<file path="src/rtl/ballot_pkg.sv">
// ballot_pkg: shared types and constants for the voter-side ballot unit.
//   state_e      : ballot FSM states (IDLE, ARMED, CAST, HOLD)
//   CAND_*       : bit index of each candidate in button/strobe vectors
//   NUM_BUTTONS  : number of voter push-buttons
//   count_high() : number of asserted bits in a button vector
package ballot_pkg;

    typedef enum logic [1:0] {
        IDLE  = 2'd0,
        ARMED = 2'd1,
        CAST  = 2'd2,
        HOLD  = 2'd3
    } state_e;

    localparam int NUM_BUTTONS = 4;

    localparam int CAND_P1   = 0;
    localparam int CAND_P2   = 1;
    localparam int CAND_P3   = 2;
    localparam int CAND_NOTA = 3;

    function automatic logic [2:0] count_high(input logic [NUM_BUTTONS-1:0] v);
        logic [2:0] n;
        n = '0;
        for (int i = 0; i < NUM_BUTTONS; i++) begin
            n = n + {2'b00, v[i]};
        end
        return n;
    endfunction

endpackage

</file>
<file path="src/rtl/ballot_debounce.sv">
// ballot_debounce: two-flop synchronizer followed by a stability counter.
//   clk_i   : system clock
//   rst_ni  : asynchronous active-low reset
//   btn_i   : raw asynchronous button level
//   level_o : debounced level; changes only after DEBOUNCE_CYCLES consecutive
//             synchronized samples that disagree with the current level
module ballot_debounce #(
    parameter int DEBOUNCE_CYCLES = 16
) (
    input  logic clk_i,
    input  logic rst_ni,
    input  logic btn_i,
    output logic level_o
);

    localparam int CW = $clog2(DEBOUNCE_CYCLES);
    localparam logic [CW-1:0] CNT_LAST = CW'(DEBOUNCE_CYCLES - 1);

    logic          sync1_q;
    logic          sync2_q;
    logic          level_q;
    logic          level_d;
    logic [CW-1:0] cnt_q;
    logic [CW-1:0] cnt_d;

    // Any sample agreeing with the current level restarts the count, so only
    // an unbroken run of disagreeing samples can flip the output.
    always_comb begin
        level_d = level_q;
        cnt_d   = '0;
        if (sync2_q != level_q) begin
            if (cnt_q == CNT_LAST) begin
                level_d = sync2_q;
            end else begin
                cnt_d = cnt_q + 1'b1;
            end
        end
    end

    always_ff @(posedge clk_i or negedge rst_ni) begin
        if (!rst_ni) begin
            sync1_q <= 1'b0;
            sync2_q <= 1'b0;
            level_q <= 1'b0;
            cnt_q   <= '0;
        end else begin
            sync1_q <= btn_i;
            sync2_q <= sync1_q;
            level_q <= level_d;
            cnt_q   <= cnt_d;
        end
    end

    assign level_o = level_q;

endmodule

</file>
<file path="src/rtl/ballot_unit.sv">
// ballot_unit: voter-side front end. Debounces four buttons and accepts
// exactly one vote per ballot release, then locks out until the buttons are
// released and the hold time has elapsed.
//   CLK, CLEAR_N                 : clock, asynchronous active-low reset
//   ENABLE                       : ballot release (level, sampled per cycle)
//   BTN_P1/P2/P3/NOTA            : raw active-high buttons
//   P1/P2/P3/NOTA                : registered one-cycle vote strobes
//   READY / BUSY                 : armed lamp / vote-recorded lockout lamp
//   ERR_MULTI                    : sticky multi-press flag, cleared on next release
//   TIMEOUT                      : one-cycle pulse when an armed ballot expires
// Optional feature: define VOTE_TIMEOUT_EN to enable the ARMED timeout.
module ballot_unit #(
    parameter int DEBOUNCE_CYCLES = 16,
    parameter int LOCKOUT_CYCLES  = 32,
    parameter int TIMEOUT_CYCLES  = 1024
) (
    input  logic CLK,
    input  logic CLEAR_N,
    input  logic ENABLE,
    input  logic BTN_P1,
    input  logic BTN_P2,
    input  logic BTN_P3,
    input  logic BTN_NOTA,
    output logic P1,
    output logic P2,
    output logic P3,
    output logic NOTA,
    output logic READY,
    output logic BUSY,
    output logic ERR_MULTI,
    output logic TIMEOUT
);

    import ballot_pkg::*;

    localparam int HCW = $clog2(LOCKOUT_CYCLES + 1);
    localparam logic [HCW-1:0] HOLD_LAST = HCW'(LOCKOUT_CYCLES - 1);

    state_e                 state_q, state_d;
    logic [NUM_BUTTONS-1:0] btn_raw;
    logic [NUM_BUTTONS-1:0] db_lvl;
    logic [NUM_BUTTONS-1:0] sel_q, sel_d;
    logic [NUM_BUTTONS-1:0] strobe_q, strobe_d;
    logic                   seen_q, seen_d;
    logic                   err_q, err_d;
    logic [HCW-1:0]         hold_cnt_q, hold_cnt_d;
    logic [2:0]             num_high;
    logic                   any_high;
    logic                   press_ok;
    logic                   multi;
    logic                   tmo_expire;

    assign btn_raw[CAND_P1]   = BTN_P1;
    assign btn_raw[CAND_P2]   = BTN_P2;
    assign btn_raw[CAND_P3]   = BTN_P3;
    assign btn_raw[CAND_NOTA] = BTN_NOTA;

    for (genvar gi = 0; gi < NUM_BUTTONS; gi++) begin : g_btn
        ballot_debounce #(
            .DEBOUNCE_CYCLES(DEBOUNCE_CYCLES)
        ) u_debounce (
            .clk_i  (CLK),
            .rst_ni (CLEAR_N),
            .btn_i  (btn_raw[gi]),
            .level_o(db_lvl[gi])
        );
    end

    assign num_high = count_high(db_lvl);
    assign any_high = |db_lvl;
    // Presses only count once every button has been seen released in this
    // ballot, so a button held across ENABLE cannot vote.
    assign press_ok = (state_q == ARMED) && seen_q && (num_high == 3'd1);
    assign multi    = (state_q == ARMED) && seen_q && (num_high >= 3'd2);

`ifdef VOTE_TIMEOUT_EN
    localparam int TCW = $clog2(TIMEOUT_CYCLES + 1);
    localparam logic [TCW-1:0] TMO_LAST = TCW'(TIMEOUT_CYCLES - 1);

    logic [TCW-1:0] tmo_cnt_q;
    logic           timeout_q;

    assign tmo_expire = (state_q == ARMED) && (tmo_cnt_q == TMO_LAST);

    // Held at zero outside ARMED, so it reads 0 on the first ARMED cycle.
    // A valid press on the expiry cycle takes priority over the timeout.
    always_ff @(posedge CLK or negedge CLEAR_N) begin
        if (!CLEAR_N) begin
            tmo_cnt_q <= '0;
            timeout_q <= 1'b0;
        end else begin
            if (state_q != ARMED) begin
                tmo_cnt_q <= '0;
            end else if (tmo_cnt_q != TMO_LAST) begin
                tmo_cnt_q <= tmo_cnt_q + 1'b1;
            end
            timeout_q <= tmo_expire && !press_ok;
        end
    end

    assign TIMEOUT = timeout_q;
`else
    assign tmo_expire = 1'b0;
    assign TIMEOUT    = 1'b0;
`endif

    // State register
    always_ff @(posedge CLK or negedge CLEAR_N) begin
        if (!CLEAR_N) begin
            state_q <= IDLE;
        end else begin
            state_q <= state_d;
        end
    end

    // Next-state logic
    always_comb begin
        state_d = state_q;
        case (state_q)
            IDLE:    if (ENABLE) state_d = ARMED;
            ARMED: begin
                if (press_ok) begin
                    state_d = CAST;
                end else if (tmo_expire) begin
                    state_d = IDLE;
                end
            end
            CAST:    state_d = HOLD;
            HOLD:    if ((hold_cnt_q >= HOLD_LAST) && !any_high) state_d = IDLE;
            default: state_d = IDLE;
        endcase
    end

    // Ballot bookkeeping next-state
    always_comb begin
        seen_d     = seen_q;
        err_d      = err_q;
        sel_d      = sel_q;
        hold_cnt_d = hold_cnt_q;
        // Strobe register fires for exactly the cycle after CAST.
        strobe_d   = (state_q == CAST) ? sel_q : '0;
        case (state_q)
            IDLE: begin
                if (ENABLE) begin
                    seen_d = 1'b0;
                    err_d  = 1'b0;
                end
            end
            ARMED: begin
                if (multi) begin
                    err_d  = 1'b1;
                    seen_d = 1'b0;
                end else if (!any_high) begin
                    seen_d = 1'b1;
                end
                if (press_ok) begin
                    sel_d = db_lvl;
                end
            end
            CAST:    hold_cnt_d = '0;
            HOLD: begin
                if (hold_cnt_q < HOLD_LAST) begin
                    hold_cnt_d = hold_cnt_q + 1'b1;
                end
            end
            default: ;
        endcase
    end

    always_ff @(posedge CLK or negedge CLEAR_N) begin
        if (!CLEAR_N) begin
            seen_q     <= 1'b0;
            err_q      <= 1'b0;
            sel_q      <= '0;
            hold_cnt_q <= '0;
            strobe_q   <= '0;
        end else begin
            seen_q     <= seen_d;
            err_q      <= err_d;
            sel_q      <= sel_d;
            hold_cnt_q <= hold_cnt_d;
            strobe_q   <= strobe_d;
        end
    end

    // Outputs
    always_comb begin
        READY     = (state_q == ARMED);
        BUSY      = (state_q == HOLD);
        ERR_MULTI = err_q;
        P1        = strobe_q[CAND_P1];
        P2        = strobe_q[CAND_P2];
        P3        = strobe_q[CAND_P3];
        NOTA      = strobe_q[CAND_NOTA];
    end

endmodule
</file>
<file path="config.mk">
export PLATFORM = asap7
export DESIGN_NAME = ballot_unit
export DESIGN_NICKNAME = d
export VERILOG_FILES = /design/src/rtl/ballot_pkg.sv /design/src/rtl/ballot_debounce.sv /design/src/rtl/ballot_unit.sv
export SDC_FILE = /design/constraint.sdc
export NUM_CORES = 1
export LEC_CHECK = 0
export ABC_CLOCK_PERIOD_IN_PS = 530
export BUFFER_PORTS_ARGS = -buffer_cell BUFx2_ASAP7_75t_R
export CORE_MARGIN = 2
export CORE_UTILIZATION = 54
export CORNER = WC
export DETAILED_ROUTE_END_ITERATION = 10
export PLACE_DENSITY = 0.77
export SLEW_MARGIN = 20
export SYNTH_ARGS = -nofsm -noshare
export SYNTH_HDL_FRONTEND = slang
export SYNTH_SLANG_ARGS = --single-unit
</file>
<file path="constraint.sdc">
# times in ps, capacitances in fF
create_clock -name CLK -period 530 [get_ports CLK]
set_input_delay 106 -clock CLK [delete_from_list [all_inputs] [get_ports CLK]]
set_output_delay 106 -clock CLK [all_outputs]
set_load 5 [all_outputs]
</file>
Word level (Yosys, flattened, before mapping)
Index checks and enable logic that the tools add are counted.
{"block": "totals", "regBits": 46, "wordCells": 90, "out_inout_bits": 8, "inputBits": 7}
{"block": "op_classes", "n_mux": 21, "n_addsub": 8, "order_cmp": 3, "reduce_logical": 18, "eq_ne": 18}
{"cell": "$mux 4", "count": 9}
{"cell": "$add 4x1->4 const B", "count": 4}
{"cell": "$eq 4x4->1 const B", "count": 4}
{"cell": "$pmux 6 s2", "count": 1}
{"cell": "$reduce_and 2->1", "count": 6}
{"cell": "$reduce_and 3->1", "count": 3}
{"cell": "$ne 2x1->1 const B", "count": 4}
{"cell": "$pmux 2 s4", "count": 1}
{"cell": "$add 6x1->6 const B", "count": 1}
{"cell": "$ge 6x5->1 const B", "count": 1}
{"cell": "$lt 6x5->1 const B", "count": 1}
{"cell": "$mux 2", "count": 3}
{"cell": "$mux 6", "count": 1}
{"cell": "$eq 2x2->1 const B", "count": 2}
{"cell": "$logic_and 1x1->1", "count": 4}
{"cell": "$mux 1", "count": 4}
{"cell": "$ne 1x1->1", "count": 4}
{"cell": "$pmux 1 s2", "count": 2}
{"cell": "$reduce_bool 2->1", "count": 2}
{"cell": "$reduce_or 4->1", "count": 1}
{"cell": "$add 2x1->3", "count": 1}
{"cell": "$add 3x1->3", "count": 1}
{"cell": "$eq 3x1->1 const B", "count": 1}
{"cell": "$ge 3x2->1 const B", "count": 1}
{"cell": "other kinds (6)", "count": 6}

Logic depth before layout (Yosys ltp)
Gate-level depths: netlist (run 1).
{"block": "logic_depth", "ltp_word": 7, "ltp_mapped": 6}

Cells and area by module
From an unflattened synthesis (run 1), not the netlist that was laid out.
{"block": "hier_totals", "cells_unflattened": 186, "area_unflattened_um2": 30.035}
{"mod": "ballot_debounce", "n_inst": 4, "cells_each": 23, "area_each_um2": 4.082}
{"mod": "ballot_unit", "n_inst": 1, "cells_each": 94, "area_each_um2": 13.705}

Least setup slack after synthesis (run 1)
No wires, ideal clock.
{"block": "synth_timing", "kind": "flip-flop to flip-flop", "startpoint": "register g_btn[1].u_debounce.level_q", "endpoint": "register sel_q[1]", "setup_slack_ps": 12.8, "setup_ps": 34.0, "t_arrival_ps": 483.2, "required_time_ps": 496.0, "stages_incl_launch_ff": 7, "n_path_buf": 1, "period_less_slack_ps": 517.2, "cell_sequence": "DFFASRHQNx1 FAx1 XOR2x1 OR5x1 BUFx6f NAND2x1 OA21x2"}
{"block": "synth_via", "elab_chain_cells": 6}
{"item": "from (decl)", "line": "ballot_debounce.sv:21", "source": "logic level_q;"}
{"item": "from (signal assigned)", "line": "ballot_debounce.sv:49", "source": "level_q <= level_d;"}
{"item": "$add 1x1->2", "line": "ballot_pkg.sv:26", "source": "n = n + {2'b00, v[i]};"}
{"item": "$add 2x1->3", "line": "ballot_pkg.sv:26"}
{"item": "$add 3x1->3", "line": "ballot_pkg.sv:26"}
{"item": "$eq 3x1->1", "line": "ballot_unit.sv:73", "source": "assign press_ok = (state_q == ARMED) && seen_q && (num_high == 3'd1);"}
{"item": "$logic_and 1x1->1", "line": "ballot_unit.sv:73"}
{"item": "$reduce_and 2->1 (no line)"}
{"item": "to (signal assigned)", "line": "ballot_unit.sv:180", "source": "sel_q <= sel_d;"}
{"item": "to (decl)", "line": "ballot_unit.sv:42", "source": "logic [NUM_BUTTONS-1:0] sel_q, sel_d;"}
Parallel ways exist; a longest one is shown, timed or not.
A chain may end at the register's enable or synchronous reset.

Worst setup path in the final report (run 1)
{"block": "layout_timing", "startpoint": "register g_btn[0].u_debounce.level_q", "endpoint": "register sel_q[3]"}
{"block": "layout_via", "elab_chain_cells": 6}
{"item": "from (decl)", "line": "ballot_debounce.sv:21"}
{"item": "from (signal assigned)", "line": "ballot_debounce.sv:49"}
{"item": "$add 1x1->2", "line": "ballot_pkg.sv:26"}
{"item": "$add 2x1->3", "line": "ballot_pkg.sv:26"}
{"item": "$add 3x1->3", "line": "ballot_pkg.sv:26"}
{"item": "$eq 3x1->1", "line": "ballot_unit.sv:73"}
{"item": "$logic_and 1x1->1", "line": "ballot_unit.sv:73"}
{"item": "$reduce_and 2->1 (no line)"}
Every way passes these cells.

==> results.md, run 1 <==
- Status: finished, final reports clean
- GR Overflow Total: 0
- I/O pin cnt: 15
- Fillcell total: 294
- Skew final: between 9 and 10 ps
- Sequential cell area fraction in the yosys report: about 58%
- VDD IR max: ~0.92 mV
- Via count: approximately 1800
- Arrival @ worst endpoint: ~560 ps
- Slowest cell on crit path: OR5x1
- Pwr/cell area: approximately 4300 nW/um^2
- Min-Delay Startpoint: BTN_P3
- Clock root buffer: BUFx2
- Number of antenna diodes: 0
- Crit. End Element: flip-flop
- Netlist cell types: 29
- Avg Cell Area, Syn: between 0.15 and 0.2 um^2
- Slew Limit Headroom: between 30% and 40%
- Synth Register Bits: 46
- Clock buffer count from CTS: 5
- Adder-cell share of the synthesized area: less than 1%
- Wire length per cell: about 1.3 um
- # Max-Cap Violations: 0
- Layout area overhead: 16.9%
- Tot Pwr: 151 uW
- H-tree level count: 2
- CP Buf/Inv Count: 1
- CTS Sinks: 46
- Fin crit share: 94.8%
- Max Root-Sink Buffers: 2
- Critical Path Start Type: flip-flop
- Leakage power: approximately 330 nW
- Initial Utilization: between 50 and 60%
- WL final: around 400 um
- Synth area leader: DFFASRHQNx1
- WHS Endpoint: g_btn[2].u_debounce.sync1_q$_DFF_PN0_
- Count of TritonRoute iterations in the first routing pass: 2
- Die span in y: ~11 um
- Data required, critical path: about 580 ps
- Largest family of logic cells by synthesized area: simple AND/OR/NAND/NOR gates
- Worst hold path type: in2reg
- RSZ-0062 raised after global routing: no
- Area contributors post-synth: DFFASRHQNx1 58%, NAND2x1 4.4%, XOR2x2 4.3%
- Port Buffer Count: 13
- Worst skew pair latency: ~81 ps
- Drt drc: 0
- Post-route minimum period: 502 ps
- Max stage delay on crit path: roughly 120 ps
- Syn Inst Count: 184
- Die area: between 100 and 150 um^2
- Synthesized cell area: 30.1 um^2
- CP top delay family: simple AND/OR/NAND/NOR gates
- XOR/XNOR share of the synthesized area: between 4 and 5%
- First-pass GRT wire length: between 700 and 800 um
- Via/cell ratio: a little under 6
- Total GRT Usage: roughly 4%
- Peak Freq: around 2.0 GHz
- Setup TNS: 0 ps
- Reg-to-reg setup timing slack: 28 ps
- Critical Path, Cell by Cell: FAx1 -> BUFx3 -> XOR2x1 -> OR5x1 -> NAND2x1 -> OA21x2
- Pin count of the biggest net entering global routing: 31
- R2R Path End: sel_q[3]$_DFFE_PN0P_
- Final #Nets: ~260
- Slew Viols, Final: 0
- Crit path max fanout: 8
- Top-area cell type share of the netlist area: 57.9%
- Worst Tran Pin Value: roughly 200 ps
- Core Region: between 50 and 60 um^2
- Simple-gate share of the synthesized area: a little under a fifth
- Critical path class: reg2reg
- CTS tree: done
- RR Startpoint: g_btn[0].u_debounce.level_o$_DFFE_PN0P_
- Share of post-route cells with drive strength above 1: a little over a quarter
- Final setup viols: 0
- RD Place Congestion: 0.548
- Syn. warnings: 1
- HPWL after DPL: between 300 and 400 um
- Vias in the first global route: ~1600
- Die X: between 10 and 15 um
- Hold Buf Count CTS: 0
- Rows: 27
- Compound-gate portion of the synthesized area: 11.1%
- Hold path cells: 1
- Clk pin slew, worst setup/hold paths: 57 ps
- R2R depth: 6
- Post-route ant nets: 0
- DR iter-0 viols: 63
- Final hold viol count: 0
-- cell usage in the layout (no fill, tap or decap), types with 2 or more instances in the layout --
master / count
XOR2x2: 8
INVx1: 25
BUFx3: 2
OR5x1: 5
AND2x2: 11
DFFASRHQNx1: 46
AOI21x1: 6
OAI21x1: 4
NOR2x1: 6
OA21x2: 11
OR2x2: 6
OR3x1: 5
AO21x1: 6
BUFx2: 24
TIEHIx1: 46
NAND2x1: 15
AND3x1: 11
-- cell usage after synthesis --
cell         instances
DFFASRHQNx1         46
INVx1               25
NAND2x1             15
AND2x2              11
AND3x1              11
OA21x2              11
XOR2x2               8
AO21x1               6
AOI21x1              6
NOR2x1               6
OR2x2                6
OR3x1                5
OR5x1                5
OAI21x1              4
BUFx2                3
BUFx6f               3
AND4x2               1
AO32x1               1
AOI22x1              1
BUFx4                1
FAx1                 1
INVx2                1
NAND3x1              1
OA211x2              1
OAI22x1              1
OR4x1                1
TIEHIx1              1
TIELOx1              1
XOR2x1               1
-- power by group --
group / switching (mW) / total [mW] / internal, mW
logic: 0.0171 / 0.0327 / 0.0153
clock network: 0.0237 / 0.0439 / 0.0201
registers: 0.0107 / 0.0743 / 0.0635
total: 0.0516 / 0.151 / 0.0989
-- stage by stage --
step / worst slack, ps / area, um^2 / cells / utilization [%] / hold slack (ps)
2_1_floorplan: 12.8 / 32.1 / 229 / - / 67.2
3_3_place_gp: 5.86 / 34.2 / 294 / 63.5 / 67.6
3_5_place_dp: -7.64 / 34.2 / 294 / 63.5 / 68.6
4_1_cts: 30.2 / 35.2 / 304 / 65.3 / 11.8
5_1_grt: 5.54 / 35.2 / 304 / 65.3 / 5.48
6_report: 27.8 / 35.2 / 304 / 65.3 / 15.4
-- sequential cells by signal, summed over array words and instances (netlist names) --
signal,cells
seen_q,1
hold_cnt_q,6
g_btn.u_debounce.level_o,4
g_btn.u_debounce.cnt_q,16
sel_q,4
g_btn.u_debounce.sync1_q,4
state_q,2
ERR_MULTI,1
g_btn.u_debounce.sync2_q,4
strobe_q,4
-- repair_timing --
item / in CTS / in global routing
setup buffers: 2 / 0
endpoints found under the setup margin: 3 / 0
gates resized for setup: 0 / 0
-- worst max path at each step --
stage / start / to / slack [ps] / cells past startpoint
floorplan: g_btn[1].u_debounce.level_o$_DFFE_PN0P_ / sel_q[1]$_DFFE_PN0P_ / 13 / 6
global placement: g_btn[1].u_debounce.level_o$_DFFE_PN0P_ / sel_q[0]$_DFFE_PN0P_ / 6 / 5
detailed placement: g_btn[1].u_debounce.level_o$_DFFE_PN0P_ / sel_q[0]$_DFFE_PN0P_ / -8 / 5
CTS: g_btn[0].u_debounce.level_o$_DFFE_PN0P_ / sel_q[3]$_DFFE_PN0P_ / 30 / 6
global route: g_btn[0].u_debounce.level_o$_DFFE_PN0P_ / sel_q[3]$_DFFE_PN0P_ / 6 / 6
finish: g_btn[0].u_debounce.level_o$_DFFE_PN0P_ / sel_q[3]$_DFFE_PN0P_ / 28 / 6
-- cell type report --
type | count | area, um^2 | area share, %
clock buffers | 8 | 0.816 | 2.32
inverters | 26 | 1.15 | 3.27
multi-input cells | 103 | 10.7 | 30.4
flip-flops and latches | 46 | 17.4 | 49.5
well taps | 54 | 1.57 | 4.47
tie cells | 47 | 2.06 | 5.84
repair buffers | 20 | 1.49 | 4.22
-- routing by layer --
layer | vias to the layer above | wire (um) | share of wire [%] | track usage, %
M1 | 668 | - | - | -
M2 | 984 | 153 | 38 | 8.34
M3 | 89 | 205 | 51 | 8.00
M4 | 14 | 31 | 7.7 | 1.67
M5 | 0 | 11 | 2.7 | 1.26
M6 | 0 | 0 | 0 | 0
M7 | - | 0 | 0 | 0
-- cells by family (layout without fill, tap and decap cells) --
kind of cell | after synthesis | in the layout
AO/OA/AOI/OAI | 31 | 31
XOR/XNOR | 9 | 9
adder cells (fa/ha/maj) | 1 | 1
buffers and inverters | 33 | 54
flip-flops | 46 | 46
other | 2 | 47
AND/OR/NAND/NOR | 62 | 62
Power figures use the tool's default switching activity.
==> inputs of run 2 (changes only) <==
- ABC_CLOCK_PERIOD_IN_PS: 530 -> 580
- CORE_UTILIZATION: 54 -> 64
- PLACE_DENSITY: 0.77 -> 0.85
- clock period: 530 -> 580 ps (I/O delays scaled with it)
==> results.md, run 2 (synthesis results as in run 1) <==
- Worst skew pair latency: 82 ps
- Sequential Power Share: between 40% and 50%
- Die area: 118 um^2
- Cell-internal power: around 90 uW
- Initial Utilization: about two thirds
- Number of antenna diodes: 0
- Peak Freq: approximately 1.9 GHz
- Arrival @ worst endpoint: 582 ps
- VDD IR max: roughly 1.3 mV
- Skew final: around 10 ps
- Layout area overhead: 16.9%
- Pin count of the biggest net entering global routing: 39
- Worst hold path type: in2reg
- CTS Sinks: 46
- Port Buffer Count: 13
- First-pass GRT wire length: slightly below 700 um
- Slew Limit Headroom: approximately half
- Via count: 1721
- Via/cell ratio: approximately 5.8
- Crit. End Element: flip-flop
- Post-route ant nets: 0
- Critical Path Start Type: flip-flop
- Switching Fraction: 33.5%
- Final #Nets: 256
- Sw Pwr: ~47 uW
- Max stage delay on crit path: ~140 ps
- HPWL after DPL: a little over 300 um
- Share of post-route cells with drive strength above 1: between 20% and 30%
- Register bank with the most flops: g_btn.u_debounce.cnt_q
- # Max-Cap Violations: 0
- Final setup viols: 0
- Count of TritonRoute iterations in the first routing pass: 3
- Critical path class: reg2reg
- Slew Viols, Final: 0
- Layout Cells excl Fill: around 300
- GR Overflow Total: 0
- H-tree level count: 2
- Core Region: around 44 um^2
- Clk pin slew, worst setup/hold paths: 61 ps
- Vias in the first global route: between 1500 and 2000
- Post-cts resize count: 0
- Post-CTS setup buffer count: 0
- Worst Tran Pin Value: about 170 ps
- Clock root buffer: BUFx2
- Reg-to-reg setup timing slack: about 55 ps
- Pwr/cell area: 3970 nW/um^2
- Commonest non-fill, non-tap cells in the layout: 46 x DFFASRHQNx1, 46 x TIEHIx1, 25 x INVx1
- Design area: between 30 and 40 um^2
- DP Area: approximately 34 um^2
- Critical Path, Cell by Cell: FAx1 -> XOR2x1 -> OR5x1 -> NAND2x1 -> OA21x2
- Largest regs: g_btn.u_debounce.cnt_q: 16 flops, hold_cnt_q: 6 flops
- Fin util: about four fifths
- WL final: roughly 400 um
- Hold Buf Count CTS: 0
- Tot Pwr: 140 uW
- Fin crit share: a little over 90%
- Max Root-Sink Buffers: 2
- Post-route minimum period: ~530 ps
- Max FFs per register: 16
- Leakage power: between 300 and 400 nW
- Placed Cells: approximately 290
- Wire length per cell: 1.34 um
- Total GRT Usage: between 4 and 5%
- I/O pin cnt: 15
- Fillcell total: 213
- Final hold viol count: 0
- Setup TNS: 0 ps
- Gate power share: between 20% and 30%
- Rows: 24
- CTS tree: done
- Clock Power Share: a little under a third
- Data required, critical path: about 640 ps
- Clock buffer count from CTS: 5
- Slowest cell on crit path: DFFASRHQNx1
- Die X: between 10 and 15 um
- Status: finished, final reports clean
- Die span in y: between 10 and 15 um
- Drt drc: 0
- Crit path max fanout: 8
- RD Place Congestion: around 0.56
- DR iter-0 viols: between 40 and 50
- RSZ-0062 raised after global routing: no
## run 2: worst paths after layout
check,cells after the start,endpoint,start
worst max-delay path,5,sel_q[0]$_DFFE_PN0P_,g_btn[1].u_debounce.level_o$_DFFE_PN0P_
worst min-delay path,1,g_btn[1].u_debounce.sync1_q$_DFF_PN0_,BTN_P2
worst max register to register,5,sel_q[0]$_DFFE_PN0P_,g_btn[1].u_debounce.level_o$_DFFE_PN0P_
worst min register to register,1,g_btn[1].u_debounce.sync2_q$_DFF_PN0_,g_btn[1].u_debounce.sync1_q$_DFF_PN0_
max in group asynchronous,2,g_btn[0].u_debounce.cnt_q[0]$_DFF_PN0_,CLEAR_N
min in group asynchronous,1,g_btn[1].u_debounce.cnt_q[1]$_DFF_PN0_,CLEAR_N
## run 2: final cells by class
cell class                 count  area (um^2)  area share (%)
timing repair buffer          19         1.59            4.51
tie                           47         2.06            5.84
multi-input combinational    103         10.7            30.4
sequential                    46         17.4            49.5
clock buffer                   8        0.889            2.53
tap                           48         1.40            3.98
inverter                      26         1.15            3.27
## run 2: stage by stage
stage,worst slack (ps),hold WS (ps)
2_1_floorplan,62.8,67.2
3_3_place_gp,69.9,68.0
3_5_place_dp,61.0,68.6
4_1_cts,51.5,20.8
5_1_grt,39.5,12.4
6_report,54.6,22.1
## run 2: worst max-delay path, delay by kind of cell (launching register included)
family                     cells  cell delay [ps]
and+or+nand+nor                2              149
DFF                            1              136
xor gates and xnor gates       1               57
AOI/OAI and AO/OA              1               36
adders and majority gates      1              123
## run 2: power by group through the flow
stage / sequential, mW / clock [mW] / combinational (mW)
after detailed placement: 0.0698 / 0 / 0.0291
after global placement: 0.0697 / 0 / 0.0287
after floorplan: 0.0653 / 0 / 0.0297
after global routing: 0.0690 / 0.0453 / 0.0313
after CTS: 0.0681 / 0.0429 / 0.0292
final: 0.0682 / 0.0420 / 0.0297
## run 2: routing by layer
metal	vias up	wire (um)	GRT usage, %	share of wire, %
M1	666	-	-	-
M2	965	148	9.05	37
M3	76	206	8.30	52
M4	14	30	1.56	7.5
M5	0	12	1.74	3.0
M6	0	0	0	0
M7	-	0	0	0
==> inputs of run 3 (changes only) <==
- ABC_CLOCK_PERIOD_IN_PS: 580 -> 660
- clock period: 580 -> 660 ps (I/O delays scaled with it)
==> results.md, run 3 (synthesis results as in run 1) <==
- Leakage power: 314 nW
- Clk pin slew, worst setup/hold paths: ~58 ps
- Crit path max fanout: 8
- Min-Delay Startpoint: BTN_P1
- Commonest non-fill, non-tap cells in the layout: 46 x DFFASRHQNx1, 46 x TIEHIx1, 25 x INVx1
- Number of antenna diodes: 0
- Peak Freq: 1.73 GHz
- Worst hold path type: in2reg
- Die span in y: roughly 11 um
- Post-CTS setup buffer count: 0
- Rows: 24
- Final hold viol count: 0
- Die X: about 11 um
- Pwr/cell area: ~3400 nW/um^2
- Final #Nets: between 200 and 300
- Crit. End Element: flip-flop
- VDD IR max: roughly 1.1 mV
- WL final: 415 um
- Initial Utilization: between 60% and 70%
- RR Startpoint: g_btn[1].u_debounce.level_o$_DFFE_PN0P_
- Layout Cells excl Fill: 291
- Slew Limit Headroom: a little over two fifths
- Pre-CTS WS: 94.2 ps
- # Max-Cap Violations: 0
- Final setup viols: 0
- Status: finished, final reports clean
- Vias in the first global route: about 1600
- CTS tree: done
- WHS Endpoint: g_btn[0].u_debounce.sync1_q$_DFF_PN0_
- Design area: ~34 um^2
- Critical path class: reg2reg
- Critical Path, Cell by Cell: FAx1 -> XOR2x1 -> OR5x1 -> NAND2x1 -> OA21x2
- CP top delay family: adder cells
- Max Root-Sink Buffers: 2
- First-pass GRT wire length: around 710 um
- Slowest cell on crit path: FAx1
- Critical Path Start Type: flip-flop
- Tot Pwr: around 120 uW
- DR iter-0 viols: 80
- RD Place Congestion: approximately 0.56
- HPWL after DPL: 322 um
- Hold Buf Count CTS: 0
- Via count: ~1700
- Fin crit share: about 87%
- Total GRT Usage: under 10%
- R2R Path End: sel_q[3]$_DFFE_PN0P_
- Worst setup startpoint: g_btn[1].u_debounce.level_o$_DFFE_PN0P_
- Post-route minimum period: 576 ps
- Data required, critical path: 715 ps
- Layout area overhead: 14.1%
- Port Buffer Count: 13
- Placed Cells: ~280
- Post-route ant nets: 0
- Max stage delay on crit path: ~160 ps
- Wire length per cell: 1.43 um
- CTS Sinks: 46
- Share of post-route cells with drive strength above 1: between 20% and 30%
- Final WS setup: ~84 ps
- GR Overflow Total: 0
- Via/cell ratio: approximately 6
- Clock root buffer: BUFx2
- Max FFs per register: 16
- Reg-to-reg setup timing slack: around 84 ps
- DP Area: 33.8 um^2
- H-tree level count: 2
- CP Buf/Inv Count: 0
- Worst Tran Pin Value: ~180 ps
- I/O pin cnt: 15
- Register bank with the most flops: g_btn.u_debounce.cnt_q
- RSZ-0062 raised after global routing: no
- Arrival @ worst endpoint: 631 ps
- Pin count of the biggest net entering global routing: 29
- Fin util: a little under 80%
- Clock buffer count from CTS: 5
- Die area: between 100 and 150 um^2
- Largest regs: g_btn.u_debounce.cnt_q: 16 flops, hold_cnt_q: 6 flops
- Post-cts resize count: 0
- R2R depth: 5
- Hold path cells: 1
- Setup TNS: 0 ps
- Drt drc: 0
- Worst hold slack: approximately 41 ps
- Skew final: approximately 9.4 ps
- Core Region: around 44 um^2
- Worst skew pair latency: a little over 80 ps
- Count of TritonRoute iterations in the first routing pass: 2
- Slew Viols, Final: 0
run 3: worst max path at each step:
stage,cells past startpoint,endpoint
2_1_floorplan,6,sel_q[1]$_DFFE_PN0P_
3_3_place_gp,5,sel_q[1]$_DFFE_PN0P_
3_5_place_dp,5,sel_q[1]$_DFFE_PN0P_
4_1_cts,5,sel_q[3]$_DFFE_PN0P_
5_1_grt,5,sel_q[3]$_DFFE_PN0P_
6_report,5,sel_q[3]$_DFFE_PN0P_
run 3: cell type report:
| cell class | instances | area, um^2 |
|---|---|---|
| Fill cell | 215 | 9.72 |
| Timing Repair Buffer | 14 | 1.02 |
| Clock buffer | 6 | 0.539 |
| Tie cell | 47 | 2.06 |
| Tap cell | 48 | 1.40 |
| Sequential cell | 46 | 17.4 |
| Clock inverter | 1 | 0.0729 |
| Multi-Input combinational cell | 103 | 10.7 |
| Inverter | 26 | 1.15 |
run 3: power by group:
part           total, mW  leakage (nW)  switching, mW  internal (mW)
Sequential        0.0601          95.0        0.00903         0.0510
Combinational     0.0257           210         0.0134         0.0121
Clock             0.0295          9.08         0.0189         0.0106
run 3: routing by layer:
| layer | up-vias | track usage [%] | wire [um] |
|---|---|---|---|
| M3 | 95 | 9.29 | 224 |
| M4 | 12 | 1.83 | 39 |
| M7 | - | 0 | 0 |
| M5 | 0 | 1.33 | 10 |
| M1 | 654 | - | - |
| M6 | 0 | 0 | 0 |
| M2 | 984 | 8.76 | 141 |
